This run uses the ASAP7 PDK with modified .lib files. The gates' delay, capacitance and power values were changed, so the results differ from those of the original ASAP7. The other PDK files (.lef, .gds, wire RC) are unchanged.

[src/rtl/shift_reg_sequencer.sv]
// Sequencer for an NBITS serial/parallel shift register: one load, NBITS paced shifts, done pulse.
// Optional feature macro ROTATE_EN: feed reg_q[0] back into the register MSB instead of ser_in.
module shift_reg_sequencer #(
    parameter int NBITS         = 4,
    parameter int TICKS_PER_BIT = 4
) (
    input  logic                       clk_2,
    input  logic                       reset_n,
    input  logic                       start,
    input  logic                       abort,
    input  logic [NBITS-1:0]           par_data,
    input  logic                       ser_in,
    input  logic [NBITS-1:0]           reg_q,
    output logic                       reg_clr,
    output logic                       reg_load,
    output logic                       reg_shift,
    output logic [NBITS-1:0]           reg_par,
    output logic                       reg_ser,
    output logic                       busy,
    output logic                       done,
    output logic [$clog2(NBITS+1)-1:0] bit_cnt
);

    localparam int CW = $clog2(NBITS + 1);
    localparam int TW = (TICKS_PER_BIT > 1) ? $clog2(TICKS_PER_BIT) : 1;
    localparam logic [TW-1:0] TICK_LAST = TW'(TICKS_PER_BIT - 1);
    localparam logic [CW-1:0] CNT_FULL  = CW'(NBITS);

    typedef enum logic [2:0] {
        S_IDLE,
        S_LOAD,
        S_SHIFT,
        S_DONE,
        S_CLEAR
    } state_t;

    state_t           r_state;
    state_t           w_state_nxt;
    logic [TW-1:0]    r_tick;
    logic [TW-1:0]    w_tick_nxt;
    logic [CW-1:0]    r_bit_cnt;
    logic [CW-1:0]    w_bit_cnt_nxt;
    logic [NBITS-1:0] r_hold;
    logic [NBITS-1:0] w_hold_nxt;

    logic             r_clr;
    logic             r_load;
    logic             r_shift;
    logic             r_busy;
    logic             r_done;
    logic [NBITS-1:0] r_par;

    logic             w_clr_nxt;
    logic             w_load_nxt;
    logic             w_shift_nxt;
    logic             w_busy_nxt;
    logic             w_done_nxt;
    logic [NBITS-1:0] w_par_nxt;
    logic             w_ser;
    logic             w_unused_inputs;

    // State register; outputs are registered alongside the state so they never glitch.
    always_ff @(posedge clk_2 or negedge reset_n) begin
        if (!reset_n) begin
            r_state   <= S_IDLE;
            r_tick    <= '0;
            r_bit_cnt <= '0;
            r_hold    <= '0;
            r_clr     <= 1'b0;
            r_load    <= 1'b0;
            r_shift   <= 1'b0;
            r_busy    <= 1'b0;
            r_done    <= 1'b0;
            r_par     <= '0;
        end else begin
            r_state   <= w_state_nxt;
            r_tick    <= w_tick_nxt;
            r_bit_cnt <= w_bit_cnt_nxt;
            r_hold    <= w_hold_nxt;
            r_clr     <= w_clr_nxt;
            r_load    <= w_load_nxt;
            r_shift   <= w_shift_nxt;
            r_busy    <= w_busy_nxt;
            r_done    <= w_done_nxt;
            r_par     <= w_par_nxt;
        end
    end

    // Abort is checked before the tick so an abort always suppresses a pending shift.
    always_comb begin
        w_state_nxt = r_state;
        w_tick_nxt  = r_tick;
        w_hold_nxt  = r_hold;
        unique case (r_state)
            S_IDLE: begin
                if (start) begin
                    w_state_nxt = S_LOAD;
                    w_hold_nxt  = par_data;
                end
            end
            S_LOAD: begin
                if (abort) begin
                    w_state_nxt = S_CLEAR;
                end else begin
                    w_state_nxt = S_SHIFT;
                    w_tick_nxt  = '0;
                end
            end
            S_SHIFT: begin
                if (abort) begin
                    w_state_nxt = S_CLEAR;
                end else if (r_bit_cnt == CNT_FULL) begin
                    w_state_nxt = S_DONE;
                end else begin
                    w_tick_nxt = (r_tick == TICK_LAST) ? '0 : r_tick + 1'b1;
                end
            end
            S_DONE:  w_state_nxt = S_IDLE;
            S_CLEAR: w_state_nxt = S_IDLE;
            default: w_state_nxt = S_IDLE;
        endcase
    end

    // Output values for the coming cycle, derived from the next state and next tick.
    always_comb begin
        w_load_nxt    = (w_state_nxt == S_LOAD);
        w_shift_nxt   = (w_state_nxt == S_SHIFT) && (w_tick_nxt == TICK_LAST);
        w_clr_nxt     = (w_state_nxt == S_CLEAR);
        w_done_nxt    = (w_state_nxt == S_DONE);
        w_busy_nxt    = (w_state_nxt == S_LOAD) || (w_state_nxt == S_SHIFT) ||
                        (w_state_nxt == S_CLEAR);
        w_par_nxt     = w_load_nxt ? w_hold_nxt : '0;
        w_bit_cnt_nxt = r_bit_cnt;
        if (w_load_nxt) begin
            w_bit_cnt_nxt = '0;
        end else if (w_shift_nxt) begin
            w_bit_cnt_nxt = r_bit_cnt + 1'b1;
        end
    end

`ifdef ROTATE_EN
    assign w_ser = reg_q[0];
`else
    assign w_ser = ser_in;
`endif

    // Only one of the two serial sources is used per build.
    assign w_unused_inputs = ^{reg_q, ser_in};

    assign reg_clr   = r_clr;
    assign reg_load  = r_load;
    assign reg_shift = r_shift;
    assign reg_par   = r_par;
    assign reg_ser   = reset_n & w_ser;
    assign busy      = r_busy;
    assign done      = r_done;
    assign bit_cnt   = r_bit_cnt;

    always_ff @(posedge clk_2) begin
        if (reset_n) begin
            assert ($onehot0({r_clr, r_load, r_shift}));
        end
    end

endmodule

[config.mk]
export PLATFORM = asap7
export DESIGN_NAME = shift_reg_sequencer
export DESIGN_NICKNAME = d
export VERILOG_FILES = /design/src/rtl/shift_reg_sequencer.sv
export SDC_FILE = /design/constraint.sdc
export NUM_CORES = 1
export LEC_CHECK = 0
export ABC_AREA = 1
export BUFFER_PORTS_ARGS = -buffer_cell BUFx2_ASAP7_75t_R
export CORE_UTILIZATION = 40
export CORNER = TC
export CTS_CLUSTER_SIZE = 24
export DETAILED_ROUTE_END_ITERATION = 7
export PLACE_DENSITY = 0.62
export SETUP_SLACK_MARGIN = 20.0
export SLEW_MARGIN = 20
export SYNTH_ARGS = -nofsm -noshare
export SYNTH_HDL_FRONTEND = slang
export SYNTH_SLANG_ARGS = --single-unit
export TC_NLDM_LIB_FILES = /design/modified/asap7sc7p5t_AO_RVT_TT_nldm_211120.lib /design/modified/asap7sc7p5t_INVBUF_RVT_TT_nldm_220122.lib /design/modified/asap7sc7p5t_OA_RVT_TT_nldm_211120.lib /design/modified/asap7sc7p5t_SIMPLE_RVT_TT_nldm_211120.lib /design/modified/asap7sc7p5t_SEQ_RVT_TT_nldm_220123.lib
[constraint.sdc]
# times in ps, capacitances in fF
create_clock -name clk_2 -period 433 [get_ports clk_2]
set_clock_uncertainty 20 [all_clocks]
set_input_delay 43.3 -clock clk_2 [delete_from_list [all_inputs] [get_ports clk_2]]
set_output_delay 43.3 -clock clk_2 [all_outputs]
set_load 2 [all_outputs]
[asap7_excerpts/config.mk]
# Some lines of asap7/config.mk
# The design's config.mk overrides what is set with ?=.
export DONT_USE_CELLS          = *x1p*_ASAP7* *xp*_ASAP7*
export DONT_USE_CELLS          += SDF* ICG*
export PLACE_DENSITY ?= 0.60
export MIN_ROUTING_LAYER       ?= M2
export MIN_CLK_ROUTING_LAYER   ?= M4
export MAX_ROUTING_LAYER       ?= M7
[asap7_excerpts/tech.lef]
# Some lines of asap7/lef/asap7_tech_1x_201209.lef
LAYER M2
  TYPE ROUTING ;
  DIRECTION HORIZONTAL ;
  WIDTH 0.018 ;
  PITCH 0.045 0.036 ;
END M2
LAYER M3
  TYPE ROUTING ;
  DIRECTION VERTICAL ;
  PITCH 0.036 ;
  WIDTH 0.018 ;
END M3
LAYER M4
  TYPE ROUTING ;
  DIRECTION HORIZONTAL ;
  PITCH 0.048 ;
  WIDTH 0.024 ;
END M4
LAYER M5
  TYPE ROUTING ;
  DIRECTION VERTICAL ;
  PITCH 0.048 ;
  WIDTH 0.024 ;
END M5
LAYER M6
  TYPE ROUTING ;
  DIRECTION HORIZONTAL ;
  PITCH 0.064 ;
  WIDTH 0.032 ;
END M6
LAYER M7
  TYPE ROUTING ;
  DIRECTION VERTICAL ;
  PITCH 0.064 ;
  WIDTH 0.032 ;
  TYPE ROUTING ;
  DIRECTION VERTICAL ;
END M7
# Some lines of asap7/lef/asap7sc7p5t_28_R_1x_220121a.lef
SITE asap7sc7p5t
  CLASS CORE ;
  SIZE 0.054 BY 0.270 ;
END asap7sc7p5t
[asap7_excerpts/setRC.tcl]
# Some lines of asap7/setRC.tcl
# Resistance in kohm and capacitance in fF, per um of wire. Final timing uses extracted values instead.
set_layer_rc -layer M2 -resistance 4.62311E-02 -capacitance 1.84542E-01
set_layer_rc -layer M3 -resistance 3.63251E-02 -capacitance 1.53955E-01
set_layer_rc -layer M4 -resistance 2.03083E-02 -capacitance 1.89434E-01
set_layer_rc -layer M5 -resistance 1.93005E-02 -capacitance 1.71593E-01
set_layer_rc -layer M6 -resistance 1.18619E-02 -capacitance 1.76146E-01
set_layer_rc -layer M7 -resistance 1.25311E-02 -capacitance 1.47030E-01
set_wire_rc -signal -resistance 3.23151E-02 -capacitance 1.73323E-01
set_wire_rc -clock -resistance 5.13971E-02 -capacitance 1.44549E-01
[asap7_excerpts/modified/cells.lib]
/* modified .lib (not the original values) */
/* Excerpt of the modified library that the flow read. It holds, for a selection of cell families,
   the type with the most total area after synthesis of the first run. It also covers part of the
   worst setup path after synthesis of the first run. Some of that path's arcs have their delay
   table, with only the index points near the path's slews and loads. Further tables are examples,
   with their first few index points only. All files have the units and conditions of the first.
   Other cells, attributes and tables are omitted. */
/* /design/modified/asap7sc7p5t_INVBUF_RVT_TT_nldm_220122.lib (modified) */
library (asap7sc7p5t_INVBUF_RVT_TT_nldm_211120) {
  delay_model : table_lookup;
  capacitive_load_unit (1,ff);
  leakage_power_unit : "1pW";
  time_unit : "1ps";
  voltage_unit : "1V";
  input_threshold_pct_fall : 50;
  input_threshold_pct_rise : 50;
  nom_voltage : 0.7;
  output_threshold_pct_fall : 50;
  output_threshold_pct_rise : 50;
  slew_lower_threshold_pct_fall : 10;
  slew_lower_threshold_pct_rise : 10;
  slew_upper_threshold_pct_fall : 90;
  slew_upper_threshold_pct_rise : 90;
  lu_table_template (delay_template_7x7_x1) {
    variable_1 : input_net_transition;
    variable_2 : total_output_net_capacitance;
  }
  power_lut_template (power_template_7x7_x1) {
    variable_1 : input_transition_time;
    variable_2 : total_output_net_capacitance;
  }
  cell (BUFx4f_ASAP7_75t_R) {
    area : 0.11664;
    leakage_power () {
      value : 171.897;
    }
    pin (Y) {
      direction : output;
      function : "A";
      max_capacitance : 184.32;
      timing () {
        related_pin : "A";
        timing_sense : positive_unate;
        timing_type : combinational;
        cell_rise (delay_template_7x7_x1) {
          index_1 ("5, 10");
          index_2 ("2.88, 5.76, 11.52");
          values ( \
            "11.0226, 13.2125, 17.2603", \
            "12.1542, 14.3827, 18.4353" \
          );
        }
      }
    }
    pin (A) {
      direction : input;
      capacitance : 1.14478;
      rise_capacitance : 1.14478;
      fall_capacitance : 1.14427;
    }
  }
  cell (INVx1_ASAP7_75t_R) {
    area : 0.04374;
    leakage_power () {
      value : 32.7416;
    }
    pin (Y) {
      direction : output;
      function : "!A";
      max_capacitance : 46.08;
      timing () {
        related_pin : "A";
        timing_sense : negative_unate;
        timing_type : combinational;
        cell_fall (delay_template_7x7_x1) {
          index_1 ("5, 10, 20");
          index_2 ("0.72, 1.44");
          values ( \
            "4.08352, 5.70943", \
            "5.24485, 6.90853", \
            "6.87215, 9.09452" \
          );
        }
      }
      internal_power () {
        related_pin : "A";
        rise_power (power_template_7x7_x1) {
          index_1 ("5, 10");
          index_2 ("0.72, 1.44");
          values ( \
            "0.178717, 0.183393", \
            "0.170868, 0.17528" \
          );
        }
      }
    }
    pin (A) {
      direction : input;
      capacitance : 0.626127;
      rise_capacitance : 0.626127;
      fall_capacitance : 0.625843;
    }
  }
}
/* /design/modified/asap7sc7p5t_OA_RVT_TT_nldm_211120.lib (modified) */
library (asap7sc7p5t_OA_RVT_TT_nldm_211120) {
  lu_table_template (delay_template_7x7_x1) {
    variable_1 : input_net_transition;
    variable_2 : total_output_net_capacitance;
  }
  power_lut_template (power_template_7x7_x1) {
    variable_1 : input_transition_time;
    variable_2 : total_output_net_capacitance;
  }
  cell (OAI21x1_ASAP7_75t_R) {
    area : 0.11664;
    leakage_power () {
      value : 121.874;
    }
    pin (Y) {
      direction : output;
      function : "(!A1 * !A2) + (!B)";
      max_capacitance : 46.08;
      timing () {
        related_pin : "A2";
        timing_sense : negative_unate;
        timing_type : combinational;
        cell_rise (delay_template_7x7_x1) {
          index_1 ("5, 10, 20");
          index_2 ("1.44, 2.88, 5.76");
          values ( \
            "7.7693, 11.09, 17.6715", \
            "8.57559, 11.9081, 18.5068", \
            "10.1531, 13.4851, 20.0896" \
          );
        }
      }
      internal_power () {
        related_pin : "B";
        when : "(!A1 * A2)";
        rise_power (power_template_7x7_x1) {
          index_1 ("5, 10");
          index_2 ("0.72, 1.44, 2.88");
          values ( \
            "0.618829, 0.625476, 0.636156", \
            "0.600804, 0.612841, 0.617217" \
          );
        }
      }
    }
    pin (A1) {
      direction : input;
      capacitance : 0.934416;
      rise_capacitance : 0.934416;
      fall_capacitance : 0.921522;
    }
    pin (A2) {
      direction : input;
      capacitance : 0.800097;
      rise_capacitance : 0.800097;
      fall_capacitance : 0.800034;
    }
    pin (B) {
      direction : input;
      capacitance : 1.05058;
      rise_capacitance : 1.04878;
      fall_capacitance : 1.05058;
    }
  }
}
/* /design/modified/asap7sc7p5t_SIMPLE_RVT_TT_nldm_211120.lib (modified) */
library (asap7sc7p5t_SIMPLE_RVT_TT_nldm_211120) {
  lu_table_template (delay_template_7x7_x1) {
    variable_1 : input_net_transition;
    variable_2 : total_output_net_capacitance;
  }
  cell (AND2x2_ASAP7_75t_R) {
    area : 0.08748;
    leakage_power () {
      value : 80.8844;
    }
    pin (Y) {
      direction : output;
      function : "(A * B)";
      max_capacitance : 92.16;
      timing () {
        related_pin : "B";
        timing_sense : positive_unate;
        timing_type : combinational;
        cell_rise (delay_template_7x7_x1) {
          index_1 ("5, 10, 20");
          index_2 ("1.44, 2.88");
          values ( \
            "12.2141, 14.4898", \
            "13.2565, 15.5279", \
            "15.1768, 17.4314" \
          );
        }
      }
    }
    pin (A) {
      direction : input;
      capacitance : 0.526825;
      rise_capacitance : 0.526825;
      fall_capacitance : 0.512412;
    }
    pin (B) {
      direction : input;
      capacitance : 0.573691;
      rise_capacitance : 0.573367;
      fall_capacitance : 0.573691;
    }
  }
  cell (NAND2x1_ASAP7_75t_R) {
    area : 0.08748;
    leakage_power () {
      value : 62.0401;
    }
    pin (Y) {
      direction : output;
      function : "(!A) + (!B)";
      max_capacitance : 46.08;
      timing () {
        related_pin : "B";
        timing_sense : negative_unate;
        timing_type : combinational;
        cell_rise (delay_template_7x7_x1) {
          index_1 ("20, 40, 80");
          index_2 ("0.72, 1.44");
          values ( \
            "12.3768, 15.6053", \
            "16.5316, 20.9364", \
            "22.462, 28.5477" \
          );
        }
      }
    }
    pin (A) {
      direction : input;
      capacitance : 1.11891;
      rise_capacitance : 1.11891;
      fall_capacitance : 1.07799;
    }
    pin (B) {
      direction : input;
      capacitance : 1.11907;
      rise_capacitance : 1.11739;
      fall_capacitance : 1.11907;
    }
  }
  cell (NOR2x1_ASAP7_75t_R) {
    area : 0.08748;
    leakage_power () {
      value : 67.2915;
    }
    pin (Y) {
      direction : output;
      function : "(!A * !B)";
      max_capacitance : 46.08;
      timing () {
        related_pin : "A";
        timing_sense : negative_unate;
        timing_type : combinational;
        cell_rise (delay_template_7x7_x1) {
          index_1 ("5, 10");
          index_2 ("0.72, 1.44, 2.88");
          values ( \
            "8.35653, 10.8827, 15.8593", \
            "9.71036, 12.2565, 17.2589" \
          );
        }
      }
    }
    pin (A) {
      direction : input;
      capacitance : 1.05143;
      rise_capacitance : 1.01193;
      fall_capacitance : 1.05143;
    }
    pin (B) {
      direction : input;
      capacitance : 1.06804;
      rise_capacitance : 1.06804;
      fall_capacitance : 1.06545;
    }
  }
  cell (OR2x2_ASAP7_75t_R) {
    area : 0.08748;
    leakage_power () {
      value : 151.688;
    }
    pin (Y) {
      direction : output;
      function : "(A) + (B)";
      max_capacitance : 92.16;
      timing () {
        related_pin : "B";
        timing_sense : positive_unate;
        timing_type : combinational;
        cell_fall (delay_template_7x7_x1) {
          index_1 ("10, 20");
          index_2 ("1.44, 2.88");
          values ( \
            "13.7363, 15.6878", \
            "15.5734, 17.5253" \
          );
        }
      }
    }
    pin (A) {
      direction : input;
      capacitance : 0.511784;
      rise_capacitance : 0.500413;
      fall_capacitance : 0.511784;
    }
    pin (B) {
      direction : input;
      capacitance : 0.525972;
      rise_capacitance : 0.525972;
      fall_capacitance : 0.524755;
    }
  }
  cell (TIEHIx1_ASAP7_75t_R) {
    area : 0.04374;
    leakage_power () {
      value : 0.832991;
    }
    pin (H) {
      direction : output;
      function : "1";
    }
  }
  cell (XOR2x2_ASAP7_75t_R) {
    area : 0.16038;
    leakage_power () {
      value : 155.542;
    }
    pin (Y) {
      direction : output;
      function : "(A * !B) + (!A * B)";
      max_capacitance : 92.16;
      timing () {
        related_pin : "A";
        timing_sense : positive_unate;
        timing_type : combinational;
        when : "!B";
        cell_rise (delay_template_7x7_x1) {
          index_1 ("5, 10");
          index_2 ("1.44, 2.88, 5.76");
          values ( \
            "16.1261, 18.861, 23.5482", \
            "16.9706, 19.7037, 24.3908" \
          );
        }
      }
    }
    pin (A) {
      direction : input;
      capacitance : 0.985296;
      rise_capacitance : 0.897887;
      fall_capacitance : 0.985296;
    }
    pin (B) {
      direction : input;
      capacitance : 1.04007;
      rise_capacitance : 1.04007;
      fall_capacitance : 1.03184;
    }
  }
}
/* /design/modified/asap7sc7p5t_SEQ_RVT_TT_nldm_220123.lib (modified) */
library (asap7sc7p5t_SEQ_RVT_TT_nldm_220123) {
  lu_table_template (delay_template_7x7) {
    variable_1 : input_net_transition;
    variable_2 : total_output_net_capacitance;
  }
  power_lut_template (passive_power_template_7x1) {
    variable_1 : input_transition_time;
  }
  cell (DFFASRHQNx1_ASAP7_75t_R) {
    area : 0.37908;
    leakage_power () {
      value : 230.844;
    }
    pin (QN) {
      direction : output;
      function : "IQN";
      max_capacitance : 46.08;
      timing () {
        related_pin : "CLK";
        timing_sense : non_unate;
        timing_type : rising_edge;
        cell_fall (delay_template_7x7) {
          index_1 ("5, 10");
          index_2 ("2.88, 5.76, 11.52");
          values ( \
            "65.8718, 79.0324, 100.215", \
            "67.5665, 80.727, 101.914" \
          );
        }
      }
    }
    pin (CLK) {
      direction : input;
      capacitance : 0.462899;
      rise_capacitance : 0.462899;
      fall_capacitance : 0.461096;
      internal_power () {
        when : "(!D * !RESETN * !SETN * !QN)";
        rise_power (passive_power_template_7x1) {
          index_1 ("5, 10");
          values ( \
            "0.331097, 0.327494" \
          );
        }
      }
    }
    pin (D) {
      direction : input;
      capacitance : 0.561679;
      rise_capacitance : 0.561679;
      fall_capacitance : 0.558755;
    }
    pin (RESETN) {
      direction : input;
      capacitance : 0.73979;
      rise_capacitance : 0.73979;
      fall_capacitance : 0.737324;
    }
    pin (SETN) {
      direction : input;
      capacitance : 1.07945;
      rise_capacitance : 1.07724;
      fall_capacitance : 1.07945;
    }
    ff (IQN,IQNN) {
      clear : "!SETN";
      clocked_on : "CLK";
      next_state : "!D";
      preset : "!RESETN";
    }
  }
}
The following results are with the modified .lib, not the original.
# --- Cells and area after synthesis of the first run, for the excerpt's cell types ---
synth_cells_by_type:
  columns: ["cell_type", "count", "area_um2"]
  rows:
  - ["DFFASRHQNx1", 16, 6.065]
  - ["OAI21x1", 11, 1.283]
  - ["INVx1", 22, 0.962]
  - ["AND2x2", 7, 0.612]
  - ["NOR2x1", 7, 0.612]
  - ["OR2x2", 4, 0.350]
  - ["NAND2x1", 2, 0.175]
  - ["XOR2x2", 1, 0.160]
  - ["BUFx4f", 1, 0.117]
  - ["TIEHIx1", 1, 0.044]
  - ["types not in the excerpt (6)", 12, 1.050]
  - ["total", 84, 11.431]

# --- Slew, load and delay along the worst setup path after synthesis of the first run ---
# No wires, ideal clock.
synth_path_start:
  path_kind: "flip-flop to flip-flop"
  launch_clock_arrival_ps: 0.0
synth_arcs:
  columns: ["cell_type", "arc", "edges", "in_slew_ps", "fanout", "load_fF", "cell_delay_ps"]
  rows:
  - ["DFFASRHQNx1", "CLK -> QN", "rise -> fall", 0.0, 5, 4.98, 73.8]
  - ["NAND2x1", "B -> Y", "fall -> rise", 50.5, 2, 1.43, 22.8]
  - ["OAI21x1", "A2 -> Y", "rise -> fall", 25.9, 3, 1.97, 9.6]
  - ["OAI21x1", "A2 -> Y", "fall -> rise", 13.1, 2, 1.64, 9.5]
  - ["INVx1", "A -> Y", "rise -> fall", 16.8, 1, 0.92, 6.9]
  - ["OAI21x1", "A1 -> Y", "fall -> rise", 7.3, 1, 0.57, 6.2]
  - ["AND2x2", "B -> Y", "rise -> rise", 7.7, 4, 2.55, 14.5]
  - ["OAI21x1", "A2 -> Y", "rise -> fall", 10.4, 4, 2.77, 9.0]
  - ["OR2x2", "B -> Y", "fall -> fall", 13.3, 1, 1.05, 13.8]
  - ["OAI21x1", "B -> Y", "fall -> rise", 6.2, 1, 0.56, 3.5]
synth_path_end:
  t_arrival_ps: 169.6
  required_time_ps: 394.7
  setup_slack_ps: 225.1

The following results are with the modified .lib, not the original.
==> flow_summary.toml, run 1 <==
[outcome]
status = "finished, final reports clean"

[placed_design]
portBuffers = 21
place_congestion = 0.473
place_hpwl_um = 143

[power_and_ir_drop]
ir_worst_vdd_v = 0.00502
pwr-share-comb_pct = 37.7
internal_power_uw = 102
p_per_area_mw_per_mm2 = 9890
power.share.switching_pct = 33.4
p_switching_uw = 51.0
sequentialPowerShare_pct = 40.5
power_frac_clock_pct = 21.8
leakage_nw = 7.32

[global_route]
first_global_vias = 760
overflow = 0
grt_use_total_pct = 4.73
grt_max_degree = 17
grt_first_pass_wirelength_um = 310

[clocking]
clkSinkCount = 16
cts_tree = "done"
clockBufferDepth = 2
cts_root_buffer = "BUFx2"
cts-buffers-inserted = 3
h-tree-depth = 1
post_cts.repair.setup_buffers = 0
clkTransAtPathRegs_ps = 20
clk_latency_ps = 29

[sta]
worst_pin_slew_ps = 61.6
hold_slack_ps = 5.95
finalCritPeriodShare_pct = 50.6
rsz0062_at_grt = "no"
maxSlewViolCount = 0
period_minus_slack_ps = 219
fmax_mhz = 4560
finalSetupTns_ps = 0
setup_viol = 0
slew_headroom_pct = 80.7
final-hold-violation-count = 0

[logic_synthesis]
yosysTopAreaCell = "DFFASRHQNx1"
synth.cell_area_um2 = 11.4
synthFlopType = "DFFASRHQNx1"
yosysWarningCount = 1
synth_seq_cells = 16
seq_area_frac_synth_pct = 53.1
synth.area.top_cells = "DFFASRHQNx1 (53%), OAI21x1 (11%), INVx1 (8.4%)"
syn_avg_cell_area_um2 = 0.136
post-synth-top-count-cell = "INVx1"
netlist.area_leader.share_pct = 53.1
synth_common_cells = "INVx1 (22), DFFASRHQNx1 (16), OAI21x1 (11)"
synthCells = 84
async_flop_share_pct = 100
yosysUniqueCellTypes = 16

[run]
drv_cap = 0

[detailed_routing]
routed_wl_um = 179
remaining_drc_errors = 0
viasPerCell = 4.57
drtPass1Iterations = 3
drtIter0Drc = 13
dr_total_vias = 763
ant_nets = 0
wl_per_cell_um = 1.07

[setup_path]
cpPeakStageDelay_ps = 82
crit_path_end_kind = "flip-flop"
crit_path_start_kind = "flip-flop"
cp_common_cell = "OAI21x1"
slowest_stage = "DFFASRHQNx1"
cp.arrival_ps = 214
crit_start = "bit_cnt[0]"
cp_cell_sequence = "NAND2x1 -> OAI21x1 -> OAI21x1 -> INVx1 -> OAI21x1 -> AND2x2 -> OAI21x1 -> OR2x2 -> OAI21x1"
r2r_start = "bit_cnt[0]"
path_buf_inv = 1
crit_required_ps = 428
critical_path_class = "reg -> reg"
crit_family = "flip-flops"
path_max_fanout = 5

[min_path]
hp-class = "in -> reg"
min_from = "abort"

[floorplan]
die_w_um = 7.35
std_cell_rows = 19
io_pins = 26
core_um2 = 27.1
die_area_um2 = 53.9
initial_core_util_pct = 42.1
die_h_um = 7.35

[cells_and_area]
synthToLayoutAreaGrowth_pct = 35.1
final_nets = 143
post-route-util_pct = 56.9
num_antenna_cells = 0
drive_above_1_share_pct = 36.4
[routing by layer]
layer / global-route usage [%] / up-vias / routed length, µm
M2: 9.01 / 392 / 63
M5: 3.37 / 0 / 15
M6: 0 / 0 / 0
M4: 2.01 / 17 / 15
M3: 9.06 / 34 / 84
M1: - / 320 / -
M7: 0 / - / 0
[flip-flops by register name, summed over array words and instances (netlist names)]
register,cells
reg_par,4
bit_cnt,3
r_state,3
r_tick,2
busy,1
done,1
reg_load,1
reg_shift,1
[final timing paths]
| kind | to | slack, ps | cells past startpoint |
|---|---|---|---|
| setup / recovery | bit_cnt[0] | 214 | 9 |
| hold / removal | r_state[1] | 6 | 3 |
| setup reg to reg | bit_cnt[0] | 214 | 9 |
| hold reg to reg | bit_cnt[1] | 42 | 1 |
| max in group asynchronous | r_state[0] | 366 | 3 |
| min in group asynchronous | bit_cnt[0] | 8 | 3 |
[worst reg2reg max path, stage by stage (launching register included)]
cell,delay (ps)
DFFASRHQNx1,82
NAND2x1,25
OAI21x1,10
OAI21x1,10
INVx1,7
OAI21x1,6
AND2x2,15
OAI21x1,10
OR2x2,15
OAI21x1,4
[metrics by stage]
stage / setup WS, ps / std cells / cell area (µm²) / power (mW)
floorplan: 225 / 99 / 12.1 / 0.108
global placement: 216 / 157 / 14.6 / 0.120
detailed placement: 216 / 157 / 14.6 / 0.120
CTS: 213 / 167 / 15.4 / 0.154
global route: 207 / 167 / 15.4 / 0.158
finish: 214 / 167 / 15.4 / 0.153
[layout make-up]
class / instances / area [µm²]
Clock buffer: 4 / 0.394
Fill cell: 156 / 11.7
Inverter: 26 / 1.21
Multi-Input combinational cell: 40 / 3.99
Sequential cell: 16 / 6.07
Tap cell: 38 / 1.11
Tie cell: 16 / 0.700
Timing Repair Buffer: 27 / 1.97
[cell families after synthesis]
kind of cell	Yosys count	synth area share, %
AND/OR/NAND/NOR	27	21.0
buffers and inverters	27	11.6
flip-flops	16	53.1
AO/OA/AOI/OAI	12	12.5
XOR/XNOR	1	1.40
other	1	0.383
[what timing repair did]
item / 4_1_cts / 5_1_grt
resized for setup: 0 / 0
hold buffers: 6 / 0
endpoints found under the hold margin: 20 / 0
[layout by cell type, fill, tap and decap left out, drive strengths merged]
master	count
OAI22	1
AND3	1
XOR2	1
AND2	7
OAI21	11
DFFASRHQN	16
NOR2	7
BUF	31
OR4	3
OR2	4
TIEHI	16
OR3	3
NAND2	2
INV	26
[power groups by stage]
stage,Clock [mW],Sequential (mW),Combinational (mW)
after global routing,0.0351,0.0623,0.0606
final,0.0334,0.0619,0.0575
after detailed placement,0,0.0630,0.0570
after floorplan,0,0.0624,0.0452
after global placement,0,0.0629,0.0567
after CTS,0.0337,0.0619,0.0583
Power figures use the tool's default switching activity.
==> run 2: changes to the inputs <==
--- a/config.mk
+++ b/config.mk
@@ -5,13 +5,13 @@
 export SDC_FILE = /design/constraint.sdc
 export NUM_CORES = 1
 export LEC_CHECK = 0
-export ABC_AREA = 1
+export ABC_AREA = 0
 export BUFFER_PORTS_ARGS = -buffer_cell BUFx2_ASAP7_75t_R
 export CORE_UTILIZATION = 40
 export CORNER = TC
 export CTS_CLUSTER_SIZE = 24
 export DETAILED_ROUTE_END_ITERATION = 7
-export PLACE_DENSITY = 0.62
+export PLACE_DENSITY = 0.65
 export SETUP_SLACK_MARGIN = 20.0
 export SLEW_MARGIN = 20
 export SYNTH_ARGS = -nofsm -noshare
==> constraint.sdc (replaced) <==
# times in ps, capacitances in fF
create_clock -name clk_2 -period 185 [get_ports clk_2]
set_clock_uncertainty 20 [all_clocks]
set_input_delay 18.5 -clock clk_2 [delete_from_list [all_inputs] [get_ports clk_2]]
set_output_delay 18.5 -clock clk_2 [all_outputs]
set_load 2 [all_outputs]
The following results are with the modified .lib, not the original.
==> run 2 against run 1 <==
  * Count of clock-buffer cells in the layout did not move
  * Critical path depth is 3 lower
  * Flip-flop and latch count did not move
  * Sequential share of layout area is 5.6 points lower
  * Routed wire length up 31%
  * First-iteration DRC count up 23%
==> flow_summary.toml, run 2 <==
[floorplan]
die_h_um = 7.32
core_um2 = 27.1
die_area_um2 = 53.6
std_cell_rows = 19
io_pins = 26
initial_core_util_pct = 41.7
die_w_um = 7.32

[sta]
setup_viol = 0
hold_slack_ps = 1.63
fmax_mhz = 5660
worst_pin_slew_ps = 47.6
rsz0062_at_grt = "yes"
slew_headroom_pct = 85.1
maxSlewViolCount = 0
final-hold-violation-count = 0
timing.final.ws_setup_ps = 8.28
period_minus_slack_ps = 177
finalCritPeriodShare_pct = 95.5

[placed_design]
portBuffers = 21
place_hpwl_um = 162
dp.cells = 157
post-place-ws_ps = 1.60
place_congestion = 0.483

[cells_and_area]
final_nets = 165
final_common_cell = "BUFx2"
largest_reg_flops = 4
post-route-util_pct = 66.4
drive_above_1_share_pct = 59.6
mostFrequentLayoutCells = "BUFx2 (42), DFFASRHQNx1 (16), TIEHIx1 (16), BUFx3 (16), INVx1 (15)"
synthToLayoutAreaGrowth_pct = 59.3
finalNonFillerCells = 189
fill_cells = 140
num_antenna_cells = 0

[logic_synthesis]
yosysWarningCount = 1
post-synth-top-count-cell = "INVx1"
synth_adder_area_share_pct = 0
synth.cell_area_um2 = 11.3
synthCells = 79
synth_comb_area_leader = "simple AND/OR/NAND/NOR gates"
synth_common_cells = "INVx1 (18), DFFASRHQNx1 (16), AND2x2 (9)"
synth.area.top_cells = "DFFASRHQNx1 (54%), AND2x2 (7.0%), INVx1 (7.0%)"
synthFlopType = "DFFASRHQNx1"
syn_avg_cell_area_um2 = 0.143
seq_area_frac_synth_pct = 53.6
synth_compound_area_share_pct = 14.8
yosysUniqueCellTypes = 20
async_flop_share_pct = 100
netlist.area_leader.share_pct = 53.6
yosys.area_share.simple_pct = 22.3
synth-xor-area-share_pct = 0
synth_seq_cells = 16
yosysTopAreaCell = "DFFASRHQNx1"

[power_and_ir_drop]
total_power_uw = 395
leakage_nw = 9.93
ir_worst_vdd_v = 0.0114
p_per_area_mw_per_mm2 = 21900

[clocking]
clkTransAtPathRegs_ps = 19
clkSinkCount = 16
cts-buffers-inserted = 3
h-tree-depth = 1
clk_latency_ps = 29
cts_root_buffer = "BUFx2"
cts_tree = "done"
clockBufferDepth = 2

[global_route]
grt_first_pass_wirelength_um = 401
first_global_vias = 1001
grt_use_total_pct = 5.99
overflow = 0
grt_max_degree = 17

[min_path]
hp-class = "in -> reg"

[setup_path]
cpPeakStageDelay_ps = 55
slowest_stage = "DFFASRHQNx1"
crit_path_end_kind = "flip-flop"
critical_path_class = "reg -> reg"
cp.arrival_ps = 170
cp_cell_sequence = "BUFx3 -> NAND2x2 -> NOR2x2 -> BUFx3 -> AND4x2 -> OA21x2"
crit_path_start_kind = "flip-flop"
cp_common_cell = "BUFx3"
path_max_fanout = 4
crit_required_ps = 178

[detailed_routing]
viasPerCell = 5.09
wl_per_cell_um = 1.24
drtIter0Drc = 16
dr_total_vias = 962
ant_nets = 0
drtPass1Iterations = 2
routed_wl_um = 235
remaining_drc_errors = 0

[run]
drv_cap = 0

[outcome]
status = "finished, final reports clean"
-- run 2: worst paths after layout --
check / startpoint / to / slack (ps) / depth (start not counted)
setup / recovery: r_state[2] / bit_cnt[0] / 8 / 6
hold / removal: start / reg_load / 2 / 4
setup reg to reg: r_state[2] / bit_cnt[0] / 8 / 6
hold reg to reg: r_tick[1] / r_tick[1] / 45 / 1
max in group asynchronous: reset_n / reg_par[1] / 123 / 5
min in group asynchronous: reset_n / r_state[2] / 4 / 5
-- run 2: cells by family after synthesis --
kind of cell / Yosys count
flops: 16
other cells: 1
buf+inv: 21
simple gates: 26
compound gates: 15
-- run 2: metrics by stage --
| stage | instance area [µm²] | setup TNS, ps |
|---|---|---|
| 3_3_place_gp | 15.3 | 0 |
| 5_1_grt | 18.0 | 0 |
| 3_5_place_dp | 15.3 | 0 |
| 2_1_floorplan | 12.3 | -15.9 |
| 4_1_cts | 17.9 | 0 |
| 6_report | 18.0 | 0 |
-- run 2: power by group --
group	internal [mW]	leakage [nW]	switching (mW)	total [mW]
combinational	0.108	7.70	0.0759	0.184
sequential	0.126	1.95	0.00821	0.134
clock	0.0450	0.279	0.0325	0.0775
total	0.279	9.93	0.117	0.395
-- run 2: critical path, delay by kind of cell, from the launching register on --
| family | cells | cell delay (ps) |
|---|---|---|
| flops | 1 | 55 |
| simple gates | 3 | 45 |
| compound gates | 1 | 12 |
| buf+inv | 2 | 28 |
-- run 2: cell type report --
type / count / area, µm² / area share (%)
flip-flops and latches: 16 / 6.07 / 33.7
clock buffers: 4 / 0.394 / 2.18
tie cells: 16 / 0.700 / 3.88
repair buffers: 55 / 4.24 / 23.5
multi-input cells: 42 / 4.68 / 26.0
inverters: 18 / 0.831 / 4.61
well taps: 38 / 1.11 / 6.15
-- run 2: timing repair --
action                                  CTS  global route
hold buffers                             20             0
endpoints found under the setup margin   17            15
setup buffers                             7             0
endpoints found under the hold margin    28             0
gates resized for setup                   4             4
pin swaps                                 5             6
cloned                                    1             0
-- run 2: layer usage --
layer	global-route usage (%)	vias up	wire (µm)
M7	0	-	0
M6	0	0	0
M5	1.74	0	10
M4	2.44	17	22
M3	13.7	46	123
M2	11.1	514	79
M1	-	385	-
==> run 3: changes to the inputs <==
--- a/config.mk
+++ b/config.mk
@@ -5,13 +5,13 @@
 export SDC_FILE = /design/constraint.sdc
 export NUM_CORES = 1
 export LEC_CHECK = 0
-export ABC_AREA = 0
+export ABC_AREA = 1
 export BUFFER_PORTS_ARGS = -buffer_cell BUFx2_ASAP7_75t_R
 export CORE_UTILIZATION = 40
 export CORNER = TC
 export CTS_CLUSTER_SIZE = 24
 export DETAILED_ROUTE_END_ITERATION = 7
-export PLACE_DENSITY = 0.65
+export PLACE_DENSITY = 0.64
 export SETUP_SLACK_MARGIN = 20.0
 export SLEW_MARGIN = 20
 export SYNTH_ARGS = -nofsm -noshare
The following results are with the modified .lib, not the original.
==> run 3 against run 2 <==
  * The run now ends with negative setup slack unresolved
  * Fmax fell by 13%
  * First-iteration DRC count decreased by 75%
  * Total power increased by 14%
  * Count of clock-buffer cells in the layout unchanged
  * Combinational power grew 26%
  * Routed wire length fell by 5.5%
  * Register-to-register slack lost 27 ps
  * Worst setup slack got worse by 27 ps
  * Final cell count increased by 5.8%
  * Flip-flop and latch count is the same
  * Via count down 2.5%
  * Critical endpoint unchanged
  * Largest power group unchanged
==> flow_summary.toml, run 3 (synthesis results as in run 1) <==
[sta]
worst_pin_slew_ps = 50.1
fmax_mhz = 4920
rsz0062_at_grt = "yes"
timing.final.ws_setup_ps = -18.3
setup_viol = 9
slew_headroom_pct = 84.4
maxSlewViolCount = 0
finalCritPeriodShare_pct = 110
period_minus_slack_ps = 203
finalSetupTns_ps = -74.3
final-hold-violation-count = 0

[placed_design]
place_congestion = 0.473
place_hpwl_um = 158
place_area_um2 = 16.3
dp.cells = 172
portBuffers = 21

[global_route]
overflow = 0
first_global_vias = 1022
grt_max_degree = 17
grt_first_pass_wirelength_um = 396
grt_use_total_pct = 5.95

[setup_path]
cp.arrival_ps = 197
path_max_fanout = 4
crit_required_ps = 179
crit_path_end_kind = "flip-flop"
crit_path_start_kind = "flip-flop"
critical_path_class = "reg -> reg"
reg2reg_depth = 8

[power_and_ir_drop]
p_per_area_mw_per_mm2 = 23800
leakage_nw = 10.8
ir_worst_vdd_v = 0.0118

[detailed_routing]
viasPerCell = 4.69
drtPass1Iterations = 2
dr_total_vias = 938
routed_wl_um = 222
wl_m2_um = 70
wl_m4_um = 19
remaining_drc_errors = 0
drtIter0Drc = 4
wl_m3_um = 119
wl_per_cell_um = 1.11
ant_nets = 0

[cells_and_area]
drive_above_1_share_pct = 51.9
mostFrequentLayoutCells = "BUFx2 (39), INVx1 (19), BUFx3 (19), DFFASRHQNx1 (16), TIEHIx1 (16)"
fill_cells = 154
synthToLayoutAreaGrowth_pct = 65.2
final_nets = 176
finalNonFillerCells = 200
final_area_um2 = 18.9
final_common_cell = "BUFx2"
num_antenna_cells = 0
largest_reg_flops = 4

[outcome]
violations = "negative setup slack"
status = "finished, violations left"

[floorplan]
die_area_um2 = 53.9
die_w_um = 7.35
std_cell_rows = 19
initial_core_util_pct = 42.1
die_h_um = 7.35
core_um2 = 27.1
io_pins = 26

[clocking]
cts_root_buffer = "BUFx2"
cts_tree = "done"
clk_latency_ps = 30
cts-buffers-inserted = 3
clockBufferDepth = 2
h-tree-depth = 1
clkTransAtPathRegs_ps = 19
clkSinkCount = 16

[min_path]
hp-class = "in -> reg"
hold_depth = 5

[run]
drv_cap = 0
==> run 3: where the power goes <==
part	switching, mW	internal [mW]	leakage [nW]
sequential	0.0126	0.127	1.96
clock	0.0332	0.0450	0.279
combinational	0.0927	0.139	8.61
total	0.139	0.311	10.8
==> run 3: worst max-delay path, stage by stage, from the launching register on <==
cell and delay, ps:
DFFASRHQNx1 65, INVx2 11, AND3x2 20, INVx2 8, OR4x1 23, AND2x4 13, OAI21x1 12, INVx1 8
OAI21x1 6
==> run 3: worst paths after layout <==
path                            startpoint         end  slack (ps)
worst max-delay path            r_state[1]  bit_cnt[0]         -18
worst min-delay path                 abort  r_state[1]           2
worst max register to register  r_state[1]  bit_cnt[0]         -18
worst min register to register   r_tick[1]   r_tick[1]          44
max in group asynchronous          reset_n   r_tick[0]         122
min in group asynchronous          reset_n  r_state[1]           3
==> run 3: final cells by class <==
class	instances	area, µm²	share of cell area [%]
Tie cell	16	0.700	3.71
Multi-Input combinational cell	40	4.30	22.8
Timing Repair Buffer	60	5.02	26.6
Sequential cell	16	6.07	32.1
Tap cell	38	1.11	5.87
Inverter	26	1.30	6.87
Clock buffer	4	0.394	2.08
==> run 3: what timing repair did <==
item	in CTS	in global routing
hold buffers	19	0
endpoints found under the hold margin	26	0
pin swaps	3	5
gates cloned	0	0
endpoints found under the setup margin	18	17
setup buffers	5	0
resized for setup	10	2
==> run 3: per-layer routing <==
metal  global-route usage (%)  share of wire, %  up-vias
M7                          0                 0        -
M6                          0                 0        0
M5                       2.63               5.4        0
M4                       2.25               8.6       15
M3                       14.1                54       37
M2                       9.70                32      500
M1                          -                 -      386
==> run 3: stage by stage <==
| step | utilization, % | hold WS (ps) | setup WS (ps) | power [mW] |
|---|---|---|---|---|
| floorplan | - | -22.2 | -22.8 | 0.261 |
| CTS | 69.1 | 1.95 | -20.0 | 0.447 |
| global placement | 59.9 | -1.02 | -17.8 | 0.335 |
| finish | 69.5 | 2.25 | -18.3 | 0.449 |
| detailed placement | 59.9 | -1.01 | -19.4 | 0.336 |
| global route | 69.5 | 2.71 | -22.8 | 0.464 |
